`config.mk`:
```
export PLATFORM = ihp-sg13g2
export DESIGN_NAME = trdb_packet_parser
export DESIGN_NICKNAME = d
export VERILOG_FILES = /design/src/rtl/trdb_packet_parser.sv
export SDC_FILE = /design/constraint.sdc
export NUM_CORES = 1
export LEC_CHECK = 0
export BUFFER_PORTS_ARGS = -buffer_cell sg13g2_buf_1
export CORE_UTILIZATION = 55
export CTS_BUF_LIST = sg13g2_buf_4 sg13g2_buf_8 sg13g2_buf_16
export DETAILED_ROUTE_END_ITERATION = 7
export PLACE_DENSITY_LB_ADDON = 0.12
export SLEW_MARGIN = 20
export SYNTH_ARGS = -nofsm -noshare
export SYNTH_HDL_FRONTEND = slang
export SYNTH_SLANG_ARGS = --single-unit
```
`constraint.sdc`:
```
create_clock -name clk_i -period 2.5 [get_ports clk_i]
set_input_delay 0.375 -clock clk_i [delete_from_list [all_inputs] [get_ports clk_i]]
set_output_delay 0.375 -clock clk_i [all_outputs]
set_load 0.01 [all_outputs]
```
`src/rtl/trdb_packet_parser.sv`:
```
`default_nettype none
// trdb_packet_parser: reassembles length-prefixed trace packets from a byte stream and decodes one record.
// Build option TRDB_PARSER_DIFF_ADDR_EN: DIFF_DELTA addresses are relative to the last absolute address.
module trdb_packet_parser #(
  parameter int XLEN              = 32,
  parameter int PRIV_LEN          = 3,
  parameter int CAUSE_LEN         = 5,
  parameter int TVAL_LEN          = 32,
  parameter int IOPT_LEN          = 3,
  parameter int MAX_PAYLOAD_BYTES = 16
) (
  input  logic                 clk_i,
  input  logic                 rst_ni,
  input  logic                 in_valid_i,
  input  logic [7:0]           in_data_i,
  output logic                 in_ready_o,
  output logic                 pkt_valid_o,
  input  logic                 pkt_ready_i,
  output logic [1:0]           pkt_format_o,
  output logic [1:0]           pkt_subformat_o,
  output logic                 branch_o,
  output logic [PRIV_LEN-1:0]  priv_o,
  output logic [CAUSE_LEN-1:0] cause_o,
  output logic                 interrupt_o,
  output logic                 thaddr_o,
  output logic [TVAL_LEN-1:0]  tval_o,
  output logic [4:0]           branches_o,
  output logic [30:0]          branch_map_o,
  output logic                 notify_o,
  output logic                 updiscon_o,
  output logic                 ienable_o,
  output logic                 encoder_mode_o,
  output logic [1:0]           qual_status_o,
  output logic [IOPT_LEN-1:0]  ioptions_o,
  output logic [XLEN-1:0]      addr_o,
  output logic                 addr_present_o,
  output logic                 err_o
);

  localparam int PW         = MAX_PAYLOAD_BYTES * 8;
  localparam int START_BITS = 5 + PRIV_LEN + XLEN;
  localparam int TRAP_BITS  = 7 + PRIV_LEN + CAUSE_LEN + XLEN + TVAL_LEN;
  localparam int CTX_BITS   = 4 + PRIV_LEN;
  localparam int SUP_BITS   = 8 + IOPT_LEN;
  localparam int ADDR_BITS  = 4 + XLEN;
  localparam int DNA_BITS   = 38;
  localparam int DA_BITS    = 40 + XLEN;

  localparam logic [7:0] START_B = 8'((START_BITS + 7) / 8);
  localparam logic [7:0] TRAP_B  = 8'((TRAP_BITS + 7) / 8);
  localparam logic [7:0] CTX_B   = 8'((CTX_BITS + 7) / 8);
  localparam logic [7:0] SUP_B   = 8'((SUP_BITS + 7) / 8);
  localparam logic [7:0] ADDR_B  = 8'((ADDR_BITS + 7) / 8);
  localparam logic [7:0] DNA_B   = 8'((DNA_BITS + 7) / 8);
  localparam logic [7:0] DA_B    = 8'((DA_BITS + 7) / 8);
  localparam logic [7:0] MAX_B   = 8'(MAX_PAYLOAD_BYTES);

  localparam logic [2:0] S_IDLE    = 3'd0;
  localparam logic [2:0] S_COLLECT = 3'd1;
  localparam logic [2:0] S_DROP    = 3'd2;
  localparam logic [2:0] S_DECODE  = 3'd3;
  localparam logic [2:0] S_HOLD    = 3'd4;

  logic [2:0]    r_state, w_next;
  logic [7:0]    r_len, r_cnt;
  logic [PW-1:0] r_shift;
  logic          r_rdy_en, r_err;
  logic          w_acc, w_last, w_ready_st, w_valid_st, w_err;

  logic [7:0]    w_pad;
  logic [PW-1:0] w_al;
  logic          w_unused_pad;

  logic [1:0]           w_d_fmt, w_d_sf, w_d_qual;
  logic                 w_d_branch, w_d_intr, w_d_thaddr, w_d_notify, w_d_updiscon;
  logic                 w_d_ienable, w_d_emode, w_d_ap;
  logic [PRIV_LEN-1:0]  w_d_priv;
  logic [CAUSE_LEN-1:0] w_d_cause;
  logic [TVAL_LEN-1:0]  w_d_tval;
  logic [4:0]           w_d_branches;
  logic [30:0]          w_d_map;
  logic [IOPT_LEN-1:0]  w_d_iopt;
  logic [XLEN-1:0]      w_d_addr;
  logic [7:0]           w_need;
  logic                 w_fmt_ok, w_sync_ok, w_dec_ok;

  logic [1:0]           r_fmt, r_sf, r_qual;
  logic                 r_branch, r_intr, r_thaddr, r_notify, r_updiscon;
  logic                 r_ienable, r_emode, r_ap;
  logic [PRIV_LEN-1:0]  r_priv;
  logic [CAUSE_LEN-1:0] r_cause;
  logic [TVAL_LEN-1:0]  r_tval;
  logic [4:0]           r_branches;
  logic [30:0]          r_map;
  logic [IOPT_LEN-1:0]  r_iopt;
  logic [XLEN-1:0]      r_addr;
`ifdef TRDB_PARSER_DIFF_ADDR_EN
  logic [XLEN-1:0]      r_latest;
  logic                 r_latest_valid;
`endif

  assign w_acc  = in_valid_i & in_ready_o;
  assign w_last = (r_cnt == r_len - 8'd1);

  always_ff @(posedge clk_i or negedge rst_ni) begin
    if (!rst_ni) r_state <= S_IDLE;
    else         r_state <= w_next;
  end

  always_comb begin
    w_next = r_state;
    case (r_state)
      S_IDLE:    if (w_acc && in_data_i != 8'd0)
                   w_next = (in_data_i > MAX_B) ? S_DROP : S_COLLECT;
      S_COLLECT: if (w_acc && w_last) w_next = S_DECODE;
      S_DROP:    if (w_acc && w_last) w_next = S_IDLE;
      S_DECODE:  w_next = w_dec_ok ? S_HOLD : S_IDLE;
      S_HOLD:    if (pkt_ready_i) w_next = S_IDLE;
      default:   w_next = S_IDLE;
    endcase
  end

  always_comb begin
    w_ready_st = 1'b0;
    w_valid_st = 1'b0;
    w_err      = 1'b0;
    case (r_state)
      S_IDLE:    begin w_ready_st = 1'b1; w_err = w_acc && (in_data_i == 8'd0); end
      S_COLLECT: w_ready_st = 1'b1;
      S_DROP:    begin w_ready_st = 1'b1; w_err = w_acc && w_last; end
      S_DECODE:  w_err = ~w_dec_ok;
      S_HOLD:    w_valid_st = 1'b1;
      default:   ;
    endcase
  end

  // in_ready_o stays low until the first clock after reset release
  assign in_ready_o  = r_rdy_en & w_ready_st;
  assign pkt_valid_o = w_valid_st;
  assign err_o       = r_err;

  // Left-align the N collected bytes so every field sits at a fixed offset from the top
  assign w_pad        = MAX_B - r_len;
  assign w_al         = r_shift << {w_pad, 3'b000};
  assign w_unused_pad = ^w_al[PW-TRAP_BITS-1:0];

  always_comb begin
    w_d_fmt = w_al[PW-1 -: 2];
    w_d_sf = '0; w_d_qual = '0; w_d_branch = 1'b0; w_d_intr = 1'b0; w_d_thaddr = 1'b0;
    w_d_notify = 1'b0; w_d_updiscon = 1'b0; w_d_ienable = 1'b0; w_d_emode = 1'b0;
    w_d_ap = 1'b0; w_d_priv = '0; w_d_cause = '0; w_d_tval = '0; w_d_branches = '0;
    w_d_map = '0; w_d_iopt = '0; w_d_addr = '0;
    w_need = 8'd1; w_fmt_ok = 1'b1; w_sync_ok = 1'b1;
    case (w_d_fmt)
      2'd1: begin
        w_d_branches = w_al[PW-3 -: 5];
        w_d_map      = w_al[PW-8 -: 31];
        if (w_d_branches != 5'd31) begin
          w_need       = DA_B;
          w_d_ap       = 1'b1;
          w_d_notify   = w_al[PW-39-XLEN];
          w_d_updiscon = w_al[PW-40-XLEN];
`ifdef TRDB_PARSER_DIFF_ADDR_EN
          w_d_addr     = r_latest + w_al[PW-39 -: XLEN];
          w_sync_ok    = r_latest_valid;
`else
          w_d_addr     = w_al[PW-39 -: XLEN];
`endif
        end else begin
          w_need = DNA_B;
        end
      end
      2'd2: begin
        w_need       = ADDR_B;
        w_d_ap       = 1'b1;
        w_d_addr     = w_al[PW-3 -: XLEN];
        w_d_notify   = w_al[PW-3-XLEN];
        w_d_updiscon = w_al[PW-4-XLEN];
      end
      2'd3: begin
        w_d_sf = w_al[PW-3 -: 2];
        case (w_d_sf)
          2'd0: begin
            w_need     = START_B;
            w_d_ap     = 1'b1;
            w_d_branch = w_al[PW-5];
            w_d_priv   = w_al[PW-6 -: PRIV_LEN];
            w_d_addr   = w_al[PW-6-PRIV_LEN -: XLEN];
          end
          2'd1: begin
            w_need     = TRAP_B;
            w_d_ap     = 1'b1;
            w_d_branch = w_al[PW-5];
            w_d_priv   = w_al[PW-6 -: PRIV_LEN];
            w_d_cause  = w_al[PW-6-PRIV_LEN -: CAUSE_LEN];
            w_d_intr   = w_al[PW-6-PRIV_LEN-CAUSE_LEN];
            w_d_thaddr = w_al[PW-7-PRIV_LEN-CAUSE_LEN];
            w_d_addr   = w_al[PW-8-PRIV_LEN-CAUSE_LEN -: XLEN];
            w_d_tval   = w_al[PW-8-PRIV_LEN-CAUSE_LEN-XLEN -: TVAL_LEN];
          end
          2'd2: begin
            w_need   = CTX_B;
            w_d_priv = w_al[PW-5 -: PRIV_LEN];
          end
          default: begin
            w_need      = SUP_B;
            w_d_ienable = w_al[PW-5];
            w_d_emode   = w_al[PW-6];
            w_d_qual    = w_al[PW-7 -: 2];
            w_d_iopt    = w_al[PW-9 -: IOPT_LEN];
          end
        endcase
      end
      default: w_fmt_ok = 1'b0;
    endcase
    w_dec_ok = w_fmt_ok & w_sync_ok & (r_len >= w_need);
  end

  always_ff @(posedge clk_i or negedge rst_ni) begin
    if (!rst_ni) begin
      r_rdy_en <= 1'b0; r_err <= 1'b0; r_len <= '0; r_cnt <= '0; r_shift <= '0;
      r_fmt <= '0; r_sf <= '0; r_qual <= '0; r_branch <= 1'b0; r_intr <= 1'b0;
      r_thaddr <= 1'b0; r_notify <= 1'b0; r_updiscon <= 1'b0; r_ienable <= 1'b0;
      r_emode <= 1'b0; r_ap <= 1'b0; r_priv <= '0; r_cause <= '0; r_tval <= '0;
      r_branches <= '0; r_map <= '0; r_iopt <= '0; r_addr <= '0;
`ifdef TRDB_PARSER_DIFF_ADDR_EN
      r_latest <= '0; r_latest_valid <= 1'b0;
`endif
    end else begin
      r_rdy_en <= 1'b1;
      r_err    <= w_err;
      case (r_state)
        S_IDLE: if (w_acc) begin
          r_len <= in_data_i;
          r_cnt <= 8'd0;
        end
        S_COLLECT: if (w_acc) begin
          r_shift <= {r_shift[PW-9:0], in_data_i};
          r_cnt   <= r_cnt + 8'd1;
        end
        S_DROP: if (w_acc) r_cnt <= r_cnt + 8'd1;
        S_DECODE: if (w_dec_ok) begin
          r_fmt <= w_d_fmt; r_sf <= w_d_sf; r_qual <= w_d_qual; r_branch <= w_d_branch;
          r_intr <= w_d_intr; r_thaddr <= w_d_thaddr; r_notify <= w_d_notify;
          r_updiscon <= w_d_updiscon; r_ienable <= w_d_ienable; r_emode <= w_d_emode;
          r_ap <= w_d_ap; r_priv <= w_d_priv; r_cause <= w_d_cause; r_tval <= w_d_tval;
          r_branches <= w_d_branches; r_map <= w_d_map; r_iopt <= w_d_iopt;
          r_addr <= w_d_addr;
`ifdef TRDB_PARSER_DIFF_ADDR_EN
          if (w_d_ap) begin
            r_latest       <= w_d_addr;
            r_latest_valid <= 1'b1;
          end
`endif
        end
        default: ;
      endcase
    end
  end

  assign pkt_format_o    = r_fmt;
  assign pkt_subformat_o = r_sf;
  assign branch_o        = r_branch;
  assign priv_o          = r_priv;
  assign cause_o         = r_cause;
  assign interrupt_o     = r_intr;
  assign thaddr_o        = r_thaddr;
  assign tval_o          = r_tval;
  assign branches_o      = r_branches;
  assign branch_map_o    = r_map;
  assign notify_o        = r_notify;
  assign updiscon_o      = r_updiscon;
  assign ienable_o       = r_ienable;
  assign encoder_mode_o  = r_emode;
  assign qual_status_o   = r_qual;
  assign ioptions_o      = r_iopt;
  assign addr_o          = r_addr;
  assign addr_present_o  = r_ap;

endmodule
`default_nettype wire

```
# Word level (Yosys, flattened, before mapping)
# Cells that the tools add are included.
# totals
mem_bits_ro	0
latch_bits	0
ff_bits	274
mem_count	0
output_inout_bits	128
ramBits	0
inputBits	12
elab_cells	119
# op_classes
n_addsub	3
n_eq_ne	17
n_reduce_logical	18
n_mul	0
div	0
muxes	50
order_cmp	2
n_bitwise	4
n_shift	1
# ops
operator	n
$shl A128 B11 Y128	1
$mux W32	3
$pmux W32 S3	1
$pmux W32 S2	1
$mux W31	1
$mux W3	8
$pmux W4 S3	2
$mux W1	17
$mux W8	2
$pmux W8 S2	1
$mux W5	3
$pmux W3 S5	1
$ne A2 B2 Y1 const B	5
$reduce_or A3 Y1	3
$add A8 B1 Y8 const B	1
$eq A8 B8 Y1	1
$ge A8 B8 Y1	1
$gt A8 B5 Y1 const B	1
$logic_not A8 Y1	1
$mux W2	4
$reduce_bool A8 Y1	1
$sub A5 B8 Y8 const A	1
$sub A8 B1 Y8 const B	1
$eq A2 B2 Y1 const B	3
other kinds (20)	31

# Logic depth before layout (Yosys ltp)
# Gate-level depths: netlist of the first run.
# depth
ltp_word	9
mapped_depth	21
mapped_depth_nobuf	10

# Worst setup path before layout of the first run
# No wires, ideal clock.
# synth_path
path_type	reg-to-reg
from	register r_len[1]
to	register r_sf[0], in the netlist pkt_subformat_o[0]
setup_slack_ps	159
setup_time_ps	122
n_path_buf	11
required_ps	2378
t_arrival_ps	2219
path_stages_with_launch	22
period_less_slack_ps	2341
path_cell_list	dfrbpq_1 buf_8 or3_1 buf_4 mux2_1 buf_2 and2_1 buf_2 buf_8 a22oi_1 buf_2 nor3_1 a21oi_1 buf_4 o21ai_1 a221oi_1 buf_4 nor4_2 buf_8 buf_16 buf_16 mux2_1
# synth_between
elab_chain_cells	8
word_cells_on_any_way	18
classes_between	add/sub: 1; order compare: 1; eq/ne: 6; shift: 1; mux: 5; bitwise: 1; reduce/logical: 3
# synth_rtl
element	line	rtl
start, declared	65	logic [7:0] r_len, r_cnt;
start signal, assigned	234	r_len <= in_data_i;
$sub A5 B8 Y8	143	assign w_pad = MAX_B - r_len;
$shl A128 B11 Y128	144	assign w_al = r_shift << {w_pad, 3'b000};
$eq A2 B2 Y1 (tied with other cells)	182	case (w_d_sf)
$pmux W4 S3 / $mux W4 (equally long branches)	182, 158	
$pmux W4 S3	154	case (w_d_fmt)
$ge A8 B8 Y1	216	w_dec_ok = w_fmt_ok & w_sync_ok & (r_len >= w_need);
$and A1 B1 Y1	216	
$reduce_and A2 Y1 (no source line)	n/a	
end signal, assigned	243	r_fmt <= w_d_fmt; r_sf <= w_d_sf; r_qual <= w_d_qual; r_branch <= w_d_branch;
end, declared	87	logic [1:0] r_fmt, r_sf, r_qual;
# Several ways; a longest one is shown, not always the timed one.
# A chain may end at the register's enable or synchronous reset.

# Worst setup path in the final report of the first run
# layout_path
from	register r_len[0]
to	register r_priv[0], in the netlist priv_o[0]
# layout_between
elab_chain_cells	8
word_cells_on_any_way	20
classes_between	add/sub: 1; order compare: 1; eq/ne: 6; shift: 1; mux: 6; bitwise: 1; reduce/logical: 4
# layout_rtl
element	line	rtl
$sub A5 B8 Y8	143	
$shl A128 B11 Y128	144	
$eq A2 B2 Y1 (tied with other cells)	182	
$pmux W4 S3 / $mux W4 (equally long branches)	182, 158	
$pmux W4 S3	154	
$ge A8 B8 Y1	216	
$and A1 B1 Y1	216	
$reduce_and A2 Y1 (no source line)	n/a	
end signal, assigned	246	r_ap <= w_d_ap; r_priv <= w_d_priv; r_cause <= w_d_cause; r_tval <= w_d_tval;
end, declared	90	logic [PRIV_LEN-1:0] r_priv;
# Several ways; a longest one is shown, not always the timed one.

==> flow_summary_export.csv, run 1 <==
group,metric,value,unit
timing,clock.fmax,0.389,GHz
outcome,violations,"negative setup slack",
drt,metal4_length,4.88,mm
place,dp_hpwl,59.0,mm
critical_path,cpPeakStageDelay,290,ps
power_and_ir_drop,peakVddDrop,15100,µV
drt,routedLengthmetal2,35.6,mm
synthesis,ys_top_cells_by_area,"dfrbpq_1 (41%), mux2_1 (17%), mux4_1 (12%), buf_1 (5.2%), o21ai_1 (4.9%)",
cells_and_area,final_area,36400,µm²
global_route,grt_usage,12.2,%
clock_tree,cts_buffer_depth,3,
timing,relSlewSlack,80.1,%
synthesis,ys_warn_count,1,
cells_and_area,fin_cells,1990,
timing,fin_crit_sh,103,%
synthesis,synthesis.nets,1731,
critical_path,slowest_stage,"a221oi_1",
drt,wl,73.6,mm
critical_path,arrival,2760,ps
job,maxCapViolations,0,
cells_and_area,regArea,13400,µm²
global_route,metal2_usage,29.5,%
drt,drtPass1Iterations,5,
critical_path,cp-end-kind,"flop",
timing,fin_skew,20.3,ps
synthesis,synth_area,32400,µm²
place,place_inst,1924,
synthesis,synthTopCellsByCount,"mux2_1 (311), dfrbpq_1 (274), buf_1 (232), o21ai_1 (175), nand2_1 (142)",
global_route,grt_max_degree,9,
critical_path,path_buf_inv,7,
timing,finalCriticalPeriod,2570,ps
floorplan,row_count,63,
synthesis,yosysUniqueCellTypes,33,
clock_tree,clock-sinks,274,
critical_path,critical_path_class,"flop to flop",
critical_path,worstSetupStartpointType,"flop",
hold_path,hold_depth,2,
drt,drc,0,
floorplan,die_h,278,µm
global_route,grt_pass1_vias,14400,
clock_tree,htreeDepth,3,
floorplan,core_region_area,57700,µm²
cells_and_area,final_nets,1998,
synthesis,synth_cells,1719,
cells_and_area,final_layout_size_suffix_gt1_share,7.59,%
drt,wl_per_cell,37.0,µm
timing,setup_viol,112,
drt,drt_iter0_drc,1228,
outcome,status,"finished, violations left",
synthesis,synth-main-ff-cell,"dfrbpq_1",
timing,tightest_slew,500,ps
timing,finalMaxSlewViolations,0,
place,postPlaceCellArea,33800,µm²
timing,setup_slack,-69.8,ps
clock_tree,cts_tree,"done",
drt,antenna_left,0,
critical_path,rr_startpoint,"r_len[0]$_DFFE_PN0P_",
critical_path,cp.depth,16,
clock_tree,clk_pin_slew_worst_paths,30,ps
cells_and_area,fill_cells,2791,
global_route,gr-usage-metal3,19.5,%
global_route,grt_first_pass_wirelength,109,mm
global_route,antenna_found_initial,0,
synthesis,ys_ff_latch,274,
timing,setup_tns,-4840,ps
cells_and_area,antenna_cells,0,
drt,drt-vias-per-instance,7.20,
hold_path,hold_path.startpoint,"pkt_ready_i",
cells_and_area,utilization,63.0,%
floorplan,taps,0,
critical_path,cp_top_family,"compound AO/OA/AOI/OAI gates",
place,place.gp.congestion,0.561,
floorplan,io_pins,140,
place,numPortBuffers,139,
synthesis,yosysTopAreaCellShare,41.4,%
timing,hold_viol_final,0,
clock_tree,cts_hold_buf,0,
timing,drv_fanout,0,
clock_tree,cts_made_buffers,44,
critical_path,cp-startpoint,"r_len[0]$_DFFE_PN0P_",
cells_and_area,multi_input_area,16000,µm²
cells_and_area,area_growth,12.2,%
drt,vias,14300,
synthesis,yosysTopAreaCell,"dfrbpq_1",
synthesis,synth.most_common_cell,"mux2_1",
global_route,metal4_usage,0.948,%
power_and_ir_drop,p_per_area,424,nW/µm²
timing,rsz0062_at_grt,"true",
global_route,overflow,0,
clock_tree,cts-root-buf,"buf_8",
floorplan,die_width,278,µm
clock_tree,clkLatencyLatePin,320,ps
critical_path,rr_worst_depth,16,
drt,wl_metal3,33.0,mm
floorplan,start_util,56.1,%
floorplan,design.die.area,77200,µm²
power_and_ir_drop,p_leak,1580,nW
critical_path,cp_max_fo,8,
global_route,grt_most_used_layer,"Metal2",
synthesis,ys_seq_area_share,41.4,%
hold_path,hold_path.class,"primary input to flop",
critical_path,crit_required,2690,ps
critical_path,path_cells,"buf_8 > nor4_2 > o21ai_1 > a221oi_1 > nand3_1 > a221oi_1 > buf_1 > o21ai_1 > a221oi_1 > buf_2 > buf_1 > nor4_2 > buf_8 > buf_8 > buf_2 > mux2_1",
synthesis,post_synth.cell_area_avg,18.9,µm²
==> power breakdown <==
group / total [mW] / switching (mW) / internal [mW]
clock network: 3.98 / 1.34 / 2.64
registers: 6.17 / 0.0941 / 6.08
logic: 5.27 / 2.33 / 2.94
total: 15.4 / 3.77 / 11.7
==> layer usage <==
layer	vias up	share of wire [%]
Metal5	-	0.14
Metal1	6947	-
Metal4	12	6.6
Metal2	6799	48
Metal3	569	45
==> worst paths after layout <==
check,slack [ps],endpoint
worst max register to register,-70,priv_o[0]$_DFFE_PN0P_
min in group asynchronous,610,r_cnt[0]$_DFFE_PN0P_
max in group asynchronous,1300,tval_o[3]$_DFFE_PN0P_
worst min register to register,290,branch_map_o[4]$_DFFE_PN0P_
worst max-delay path,-70,priv_o[0]$_DFFE_PN0P_
worst min-delay path,220,r_state[2]$_DFFE_PN0P_
==> state kept, by name, summed over array words and instances, names as in the netlist, 3 cells and up <==
name          count
priv_o            3
cause_o           5
r_cnt             8
tval_o           32
r_shift         128
branch_map_o     31
ioptions_o        3
branches_o        5
r_len             8
r_state           3
addr_o           32
==> placed cells by master (no fill, tap or decap) <==
master,synthesis,layout
buf_1,232,442
buf_8,12,45
buf_2,41,36
and2_1,28,28
a221oi_1,12,12
or3_1,2,2
xor2_1,2,2
buf_16,7,45
nand4_1,6,6
nand2_2,0,1
tiehi,1,1
nand2b_1,19,19
mux2_2,0,1
a21o_1,17,17
buf_4,18,13
nor3_1,15,13
dfrbpq_2,0,3
nor3_2,1,3
or2_1,10,10
a21oi_1,53,51
inv_1,25,25
a22oi_1,63,63
nor4_1,3,3
dfrbpq_1,274,271
nand2_1,142,141
nand3_1,42,42
nor2_1,72,72
nand3b_1,5,5
nor4_2,2,2
and4_1,1,1
mux2_1,311,310
a21oi_2,0,2
and3_1,3,3
mux4_1,105,105
nor2b_1,12,12
xnor2_1,8,8
o21ai_1,175,175
==> through the flow <==
stage,setup WS (ps),hold WS (ps),power (mW)
floorplan,159,281,10.3
global placement,-75.8,281,11.3
detailed placement,-187,283,11.3
CTS,0.818,186,15.3
global route,-215,191,15.8
finish,-69.8,218,15.4
==> timing repair <==
| item | in CTS | in global routing |
|---|---|---|
| setup buffers | 5 | 12 |
| gates resized for setup | 19 | 43 |
| pin swaps | 6 | 9 |
| endpoints found under the setup margin | 109 | 127 |
==> layout make-up <==
cell class,count,area share [%]
clock buffer,50,5.70
inverter,25,0.374
multi-input combinational,1109,43.9
sequential,274,36.9
tie,1,0.0200
timing repair buffer,531,13.1
==> kinds of logic after synthesis <==
group	synth area share, %
xor gates and xnor gates	0.448
buffers and inverters	9.42
and+or+nand+nor	9.24
muxes	29.8
DFF	41.4
AOI/OAI and AO/OA	9.69
other	0.0224
==> worst reg2reg max path: stages (launching register included) <==
cell	delay (ps)
dfrbpq_2	210
buf_8	100
nor4_2	210
o21ai_1	130
a221oi_1	230
nand3_1	180
a221oi_1	290
buf_1	140
o21ai_1	60
a221oi_1	220
buf_2	150
buf_1	80
nor4_2	40
buf_8	110
buf_8	90
buf_2	90
mux2_1	130
(Power assumes the default switching activity.)
==> inputs of run 2 (changes only) <==
--- a/config.mk
+++ b/config.mk
@@ -6,7 +6,7 @@
 export NUM_CORES = 1
 export LEC_CHECK = 0
 export BUFFER_PORTS_ARGS = -buffer_cell sg13g2_buf_1
-export CORE_UTILIZATION = 55
+export CORE_UTILIZATION = 53
 export CTS_BUF_LIST = sg13g2_buf_4 sg13g2_buf_8 sg13g2_buf_16
 export DETAILED_ROUTE_END_ITERATION = 7
 export PLACE_DENSITY_LB_ADDON = 0.12
==> run 2 against run 1 <==
  * The flow still finishes with violations (negative setup slack)
  * Die area up 3.3%
  * First-iteration DRC count is 12% lower
  * Register-to-register slack better by 50 ps
  * Critical path type unchanged
  * Largest cell class unchanged
  * Largest power group unchanged
==> flow_summary_export.csv, run 2 (synthesis results as in run 1) <==
group,metric,value,unit
clock_tree,cts_tree,"done",
global_route,antenna_found_initial,0,
cells_and_area,final_layout_size_suffix_gt1_share,8.78,%
drt,wl_per_cell,36.1,µm
cells_and_area,area_growth,14.1,%
drt,drtPass1Iterations,5,
clock_tree,cts-root-buf,"buf_8",
timing,setup_slack,-19.2,ps
floorplan,die_h,282,µm
global_route,grt_max_degree,9,
clock_tree,htreeDepth,3,
place,place_inst,1956,
outcome,violations,"negative setup slack",
floorplan,design.die.area,79700,µm²
outcome,status,"finished, violations left",
critical_path,cpPeakStageDelay,210,ps
critical_path,path_common_cell,"buf_1",
clock_tree,clock-sinks,274,
cells_and_area,final_nets,2047,
critical_path,path_buf_inv,9,
timing,clock.fmax,0.397,GHz
clock_tree,clkLatencyLatePin,320,ps
drt,drt-vias-per-instance,7.03,
critical_path,cp_top_family,"buffers and inverters",
cells_and_area,layout_commonest_cell,"buf_1",
critical_path,critical_path_class,"flop to flop",
cells_and_area,largest_register_ffs,128,
place,numPortBuffers,139,
critical_path,cp_max_fo,7,
critical_path,path_cells,"buf_8 > or3_1 > buf_1 > mux2_1 > and2_2 > buf_1 > nand2_1 > o21ai_1 > buf_1 > nand3_1 > a21o_1 > a221oi_1 > buf_2 > buf_2 > or2_1 > buf_8 > buf_1 > buf_1 > o21ai_1",
clock_tree,cts_buffer_depth,3,
critical_path,cp-end-kind,"flop",
timing,tightest_slew,420,ps
place,place.gp.congestion,0.563,
timing,rsz0062_at_grt,"true",
timing,fin_skew,16.1,ps
cells_and_area,antenna_cells,0,
global_route,grt_pass1_vias,14500,
cells_and_area,fin_cells,2039,
drt,drt_iter0_drc,1086,
cells_and_area,mostFrequentLayoutCells,"buf_1 (468), mux2_1 (309), dfrbpq_1 (272)",
critical_path,slowest_stage,"or3_1",
global_route,grt_usage,11.8,%
floorplan,taps,0,
timing,setup_viol,38,
cells_and_area,largest-register,"r_shift",
drt,drc,0,
clock_tree,cts_hold_buf,0,
hold_path,hold_path.class,"primary input to flop",
drt,vias,14300,
critical_path,worstSetupStartpointType,"flop",
clock_tree,cts_made_buffers,44,
power_and_ir_drop,peakVddDrop,8670,µV
place,pre_cts_ws,-239,ps
clock_tree,clk_pin_slew_worst_paths,30,ps
drt,antenna_left,0,
global_route,grt_first_pass_wirelength,109,mm
critical_path,crit_required,2690,ps
timing,drv_fanout,0,
timing,hold_viol_final,0,
timing,finalCriticalPeriod,2520,ps
job,maxCapViolations,0,
floorplan,die_width,282,µm
timing,relSlewSlack,83.2,%
timing,fin_crit_sh,101,%
floorplan,row_count,65,
floorplan,core_region_area,60600,µm²
power_and_ir_drop,p_leak,1730,nW
cells_and_area,fill_cells,3025,
timing,holdWs,220,ps
place,dp_hpwl,59.6,mm
global_route,overflow,0,
floorplan,start_util,53.5,%
critical_path,arrival,2710,ps
timing,finalMaxSlewViolations,0,
power_and_ir_drop,p_per_area,420,nW/µm²
floorplan,io_pins,140,
drt,wl,73.6,mm
run 2: cell types whose count changed in the layout (fill, tap and decap cells not counted), sizes merged:
| cell | before | now |
|---|---|---|
| buf | 581 | 630 |
run 2: stage by stage:
stage,area [µm²],util [%],TNS (ps),power [mW]
3_3_place_gp,34000,56.2,-9870,11.4
4_1_cts,36200,59.7,0,15.4
3_5_place_dp,34000,56.2,-13550,11.4
6_report,37000,61.0,-199,15.5
5_1_grt,37000,61.0,-9240,16.0
2_1_floorplan,32400,-,0,10.3
run 2: report_power, final:
group	switching, mW	internal (mW)	total, mW
Clock	1.33	2.64	3.97
Combinational	2.33	3.05	5.38
Sequential	0.0982	6.08	6.18
Total	3.76	11.8	15.5
run 2: worst paths after layout:
| check | from | to | cells after the start | slack [ps] |
|---|---|---|---|---|
| worst min register to register | branch_map_o[6]$_DFFE_PN0P_ | branch_map_o[6]$_DFFE_PN0P_ | 2 | 290 |
| worst max-delay path | r_len[0]$_DFFE_PN0P_ | branch_map_o[4]$_DFFE_PN0P_ | 19 | -20 |
| worst min-delay path | pkt_ready_i | r_state[2]$_DFFE_PN0P_ | 2 | 220 |
| worst max register to register | r_len[0]$_DFFE_PN0P_ | branch_map_o[4]$_DFFE_PN0P_ | 19 | -20 |
| min in group asynchronous | rst_ni | r_shift[51]$_DFFE_PN0P_ | 2 | 630 |
| max in group asynchronous | rst_ni | branch_map_o[6]$_DFFE_PN0P_ | 4 | 1350 |
run 2: layer usage:
metal | vias up | routed length, µm | GRT usage (%)
Metal5 | - | 48 | 0
Metal1 | 7030 | - | -
Metal4 | 8 | 3950 | 0.492
Metal2 | 6823 | 35600 | 28.2
Metal3 | 481 | 34000 | 19.5
run 2: final cells by class:
class,instances,area (µm²),area share [%]
multi-input combinational,1109,16000,43.2
sequential,274,13400,36.3
timing repair buffer,580,5350,14.5
clock buffer,50,2070,5.60
inverter,25,136,0.368
tie,1,7.26,0.0196
run 2: repair_timing:
item	4_1_cts	5_1_grt
cloned	0	0
resized for setup	10	75
setup buffers	9	24
setup endpoints to repair	121	126
pin swaps	8	18
run 2: worst register-to-register path: cells and delay by family, from the launching register on:
kind,cells,stage delay (ps)
compound gates,4,480
simple gates,5,680
buf+inv,9,890
flops,1,200
mux,1,160
==> inputs of run 3 (changes only) <==
--- a/config.mk
+++ b/config.mk
@@ -6,7 +6,9 @@
 export NUM_CORES = 1
 export LEC_CHECK = 0
 export BUFFER_PORTS_ARGS = -buffer_cell sg13g2_buf_1
-export CORE_UTILIZATION = 53
+export CELL_PAD_IN_SITES_DETAIL_PLACEMENT = 1
+export CELL_PAD_IN_SITES_GLOBAL_PLACEMENT = 1
+export CORE_UTILIZATION = 46
 export CTS_BUF_LIST = sg13g2_buf_4 sg13g2_buf_8 sg13g2_buf_16
 export DETAILED_ROUTE_END_ITERATION = 7
 export PLACE_DENSITY_LB_ADDON = 0.12
==> run 3 against run 2 <==
  * First-iteration DRC count fell by 7.9%
  * Largest cell class unchanged
  * Via count rose by 5.1%
  * The run now ends clean
  * Fmax rose by 1.1%
  * Count of clock-buffer cells in the layout did not move
  * Non-clock buffer count rose by 119
  * Combinational power rose by 7.2%
  * Global-route usage rose by 0.18 points
  * Utilization fell by 5.9 points
  * Clock skew fell by 4.9 ps
  * Critical path type unchanged
  * Routed wire length rose by 16%
  * Sequential power barely moved
  * Total power rose by 2.7%
==> flow_summary_export.csv, run 3 (synthesis results as in run 1) <==
group,metric,value,unit
cells_and_area,final_nets,2166,
drt,metal4_length,4.16,mm
floorplan,start_util,46.9,%
critical_path,cp_max_fo,8,
critical_path,cp_top_family,"buffers and inverters",
timing,setup_slack,8.92,ps
cells_and_area,area_growth,17.4,%
drt,wl,85.0,mm
timing,tightest_slew,503,ps
clock_tree,cts_tree,"done",
drt,drc,0,
place,place.gp.congestion,0.589,
global_route,grt_first_pass_wirelength,124,mm
timing,setup_viol,0,
cells_and_area,layout_commonest_cell,"buf_1",
floorplan,io_pins,140,
critical_path,worstSetupStartpointType,"flop",
cells_and_area,antenna_cells,0,
place,pre_cts_ws,-477,ps
floorplan,die_width,300,µm
clock_tree,clkLatencyLatePin,330,ps
drt,drt-vias-per-instance,6.99,
timing,rsz0062_at_grt,"true",
drt,antenna_left,0,
timing,hold_viol_final,0,
critical_path,path_cells,"o21ai_1 > nand2_2 > buf_8 > buf_16 > mux2_1 > a22oi_1 > nor3_2 > buf_1 > a21oi_2 > buf_1 > o21ai_1 > a221oi_1 > buf_2 > buf_8 > buf_16 > or2_2 > buf_8 > buf_16 > o21ai_1",
clock_tree,cts-root-buf,"buf_8",
timing,finalCriticalPeriod,2490,ps
power_and_ir_drop,swShare,24.9,%
cells_and_area,final_layout_size_suffix_gt1_share,10.0,%
place,numPortBuffers,139,
clock_tree,cts_buffer_depth,3,
clock_tree,cts_hold_buf,0,
power_and_ir_drop,p_per_area,419,nW/µm²
cells_and_area,utilization,55.1,%
floorplan,die_h,300,µm
timing,holdWs,193,ps
global_route,overflow,0,
global_route,grt_max_degree,9,
critical_path,cpPeakStageDelay,220,ps
global_route,antenna_found_initial,0,
critical_path,slowest_stage,"dfrbpq_2",
place,dp_hpwl,68.2,mm
power_and_ir_drop,peakVddDrop,11100,µV
clock_tree,htreeDepth,3,
power_and_ir_drop,p_sw,3.97,mW
power_and_ir_drop,p_int,12.0,mW
clock_tree,cts_made_buffers,44,
clock_tree,clk_pin_slew_worst_paths,30,ps
outcome,status,"finished clean",
critical_path,cp-end-kind,"flop",
power_and_ir_drop,pwr-share-seq,38.7,%
power_and_ir_drop,comb_power_share,36.2,%
timing,fin_crit_sh,99.6,%
timing,clock.fmax,0.401,GHz
cells_and_area,largest-register,"r_shift",
critical_path,crit_required,2690,ps
floorplan,taps,0,
hold_path,hold_path.class,"primary input to flop",
drt,drtPass1Iterations,5,
timing,fin_skew,11.2,ps
drt,drt_iter0_drc,1000,
timing,drv_fanout,0,
global_route,grt_pass1_vias,15800,
drt,routedLengthmetal2,43.4,mm
floorplan,design.die.area,90300,µm²
floorplan,core_region_area,69100,µm²
power_and_ir_drop,p_total,15.9,mW
job,maxCapViolations,0,
cells_and_area,largest_register_ffs,128,
critical_path,arrival,2680,ps
floorplan,row_count,69,
critical_path,path_buf_inv,9,
drt,wl_metal3,37.4,mm
drt,vias,15100,
timing,finalMaxSlewViolations,0,
cells_and_area,mostFrequentLayoutCells,"buf_1 (560), mux2_1 (305), dfrbpq_1 (270)",
clock_tree,clock-sinks,274,
critical_path,critical_path_class,"flop to flop",
power_and_ir_drop,clkPwrFrac,25.1,%
drt,wl_per_cell,39.4,µm
timing,setup_tns,0,ps
global_route,grt_usage,12.0,%
power_and_ir_drop,p_leak,2000,nW
timing,relSlewSlack,80.0,%
[run 3: cell count changes in the layout (fill, tap and decap cells not counted), sizes merged]
cell,previous run,this run
buf,630,749
[run 3: cell type report]
class / instances / area (µm²)
tie cells: 1 / 7.26
flip-flops and latches: 274 / 13400
inverters: 25 / 136
fillers: 4337 / 31000
repair buffers: 699 / 6410
clock buffers: 50 / 2070
multi-input cells: 1109 / 16000
[run 3: final timing paths]
kind                       slack (ps)  cells after the start                 endpoint                    from
max                                 9                     19   tval_o[15]$_DFFE_PN0P_    r_len[0]$_DFFE_PN0P_
min                               190                      2   r_state[2]$_DFFE_PN0P_             pkt_ready_i
max reg2reg                         9                     19   tval_o[15]$_DFFE_PN0P_    r_len[0]$_DFFE_PN0P_
min reg2reg                       290                      2   cause_o[2]$_DFFE_PN0P_  cause_o[2]$_DFFE_PN0P_
max in group asynchronous        1150                      5  r_shift[90]$_DFFE_PN0P_                  rst_ni
min in group asynchronous         600                      1   addr_o[13]$_DFFE_PN0P_                  rst_ni
[run 3: per-layer routing]
layer	GRT usage, %	vias to the layer above	share of wire (%)
Metal5	0	-	0.081
Metal4	0.595	8	4.9
Metal3	18.9	475	44
Metal2	29.6	7322	51
Metal1	-	7273	-
[run 3: metrics by stage]
step	instance area [µm²]	instances
5_1_grt	38100	2158
6_report	38100	2158
2_1_floorplan	32400	1719
3_3_place_gp	34900	2059
4_1_cts	37300	2123
3_5_place_dp	34900	2060
[run 3: repair_timing]
item	4_1_cts	5_1_grt
pin swaps	10	37
resized for setup	34	76
setup buffers	13	37
endpoints found under the setup margin	126	126
[run 3: power groups by stage]
stage                     Combinational (mW)  Sequential (mW)  Clock (mW)
after floorplan                         4.19             6.14           0
after global placement                  5.38             6.20           0
after detailed placement                5.44             6.21           0
after CTS                               5.51             6.17        4.02
after global routing                    6.02             6.19        4.19
final                                   5.77             6.17        4.00
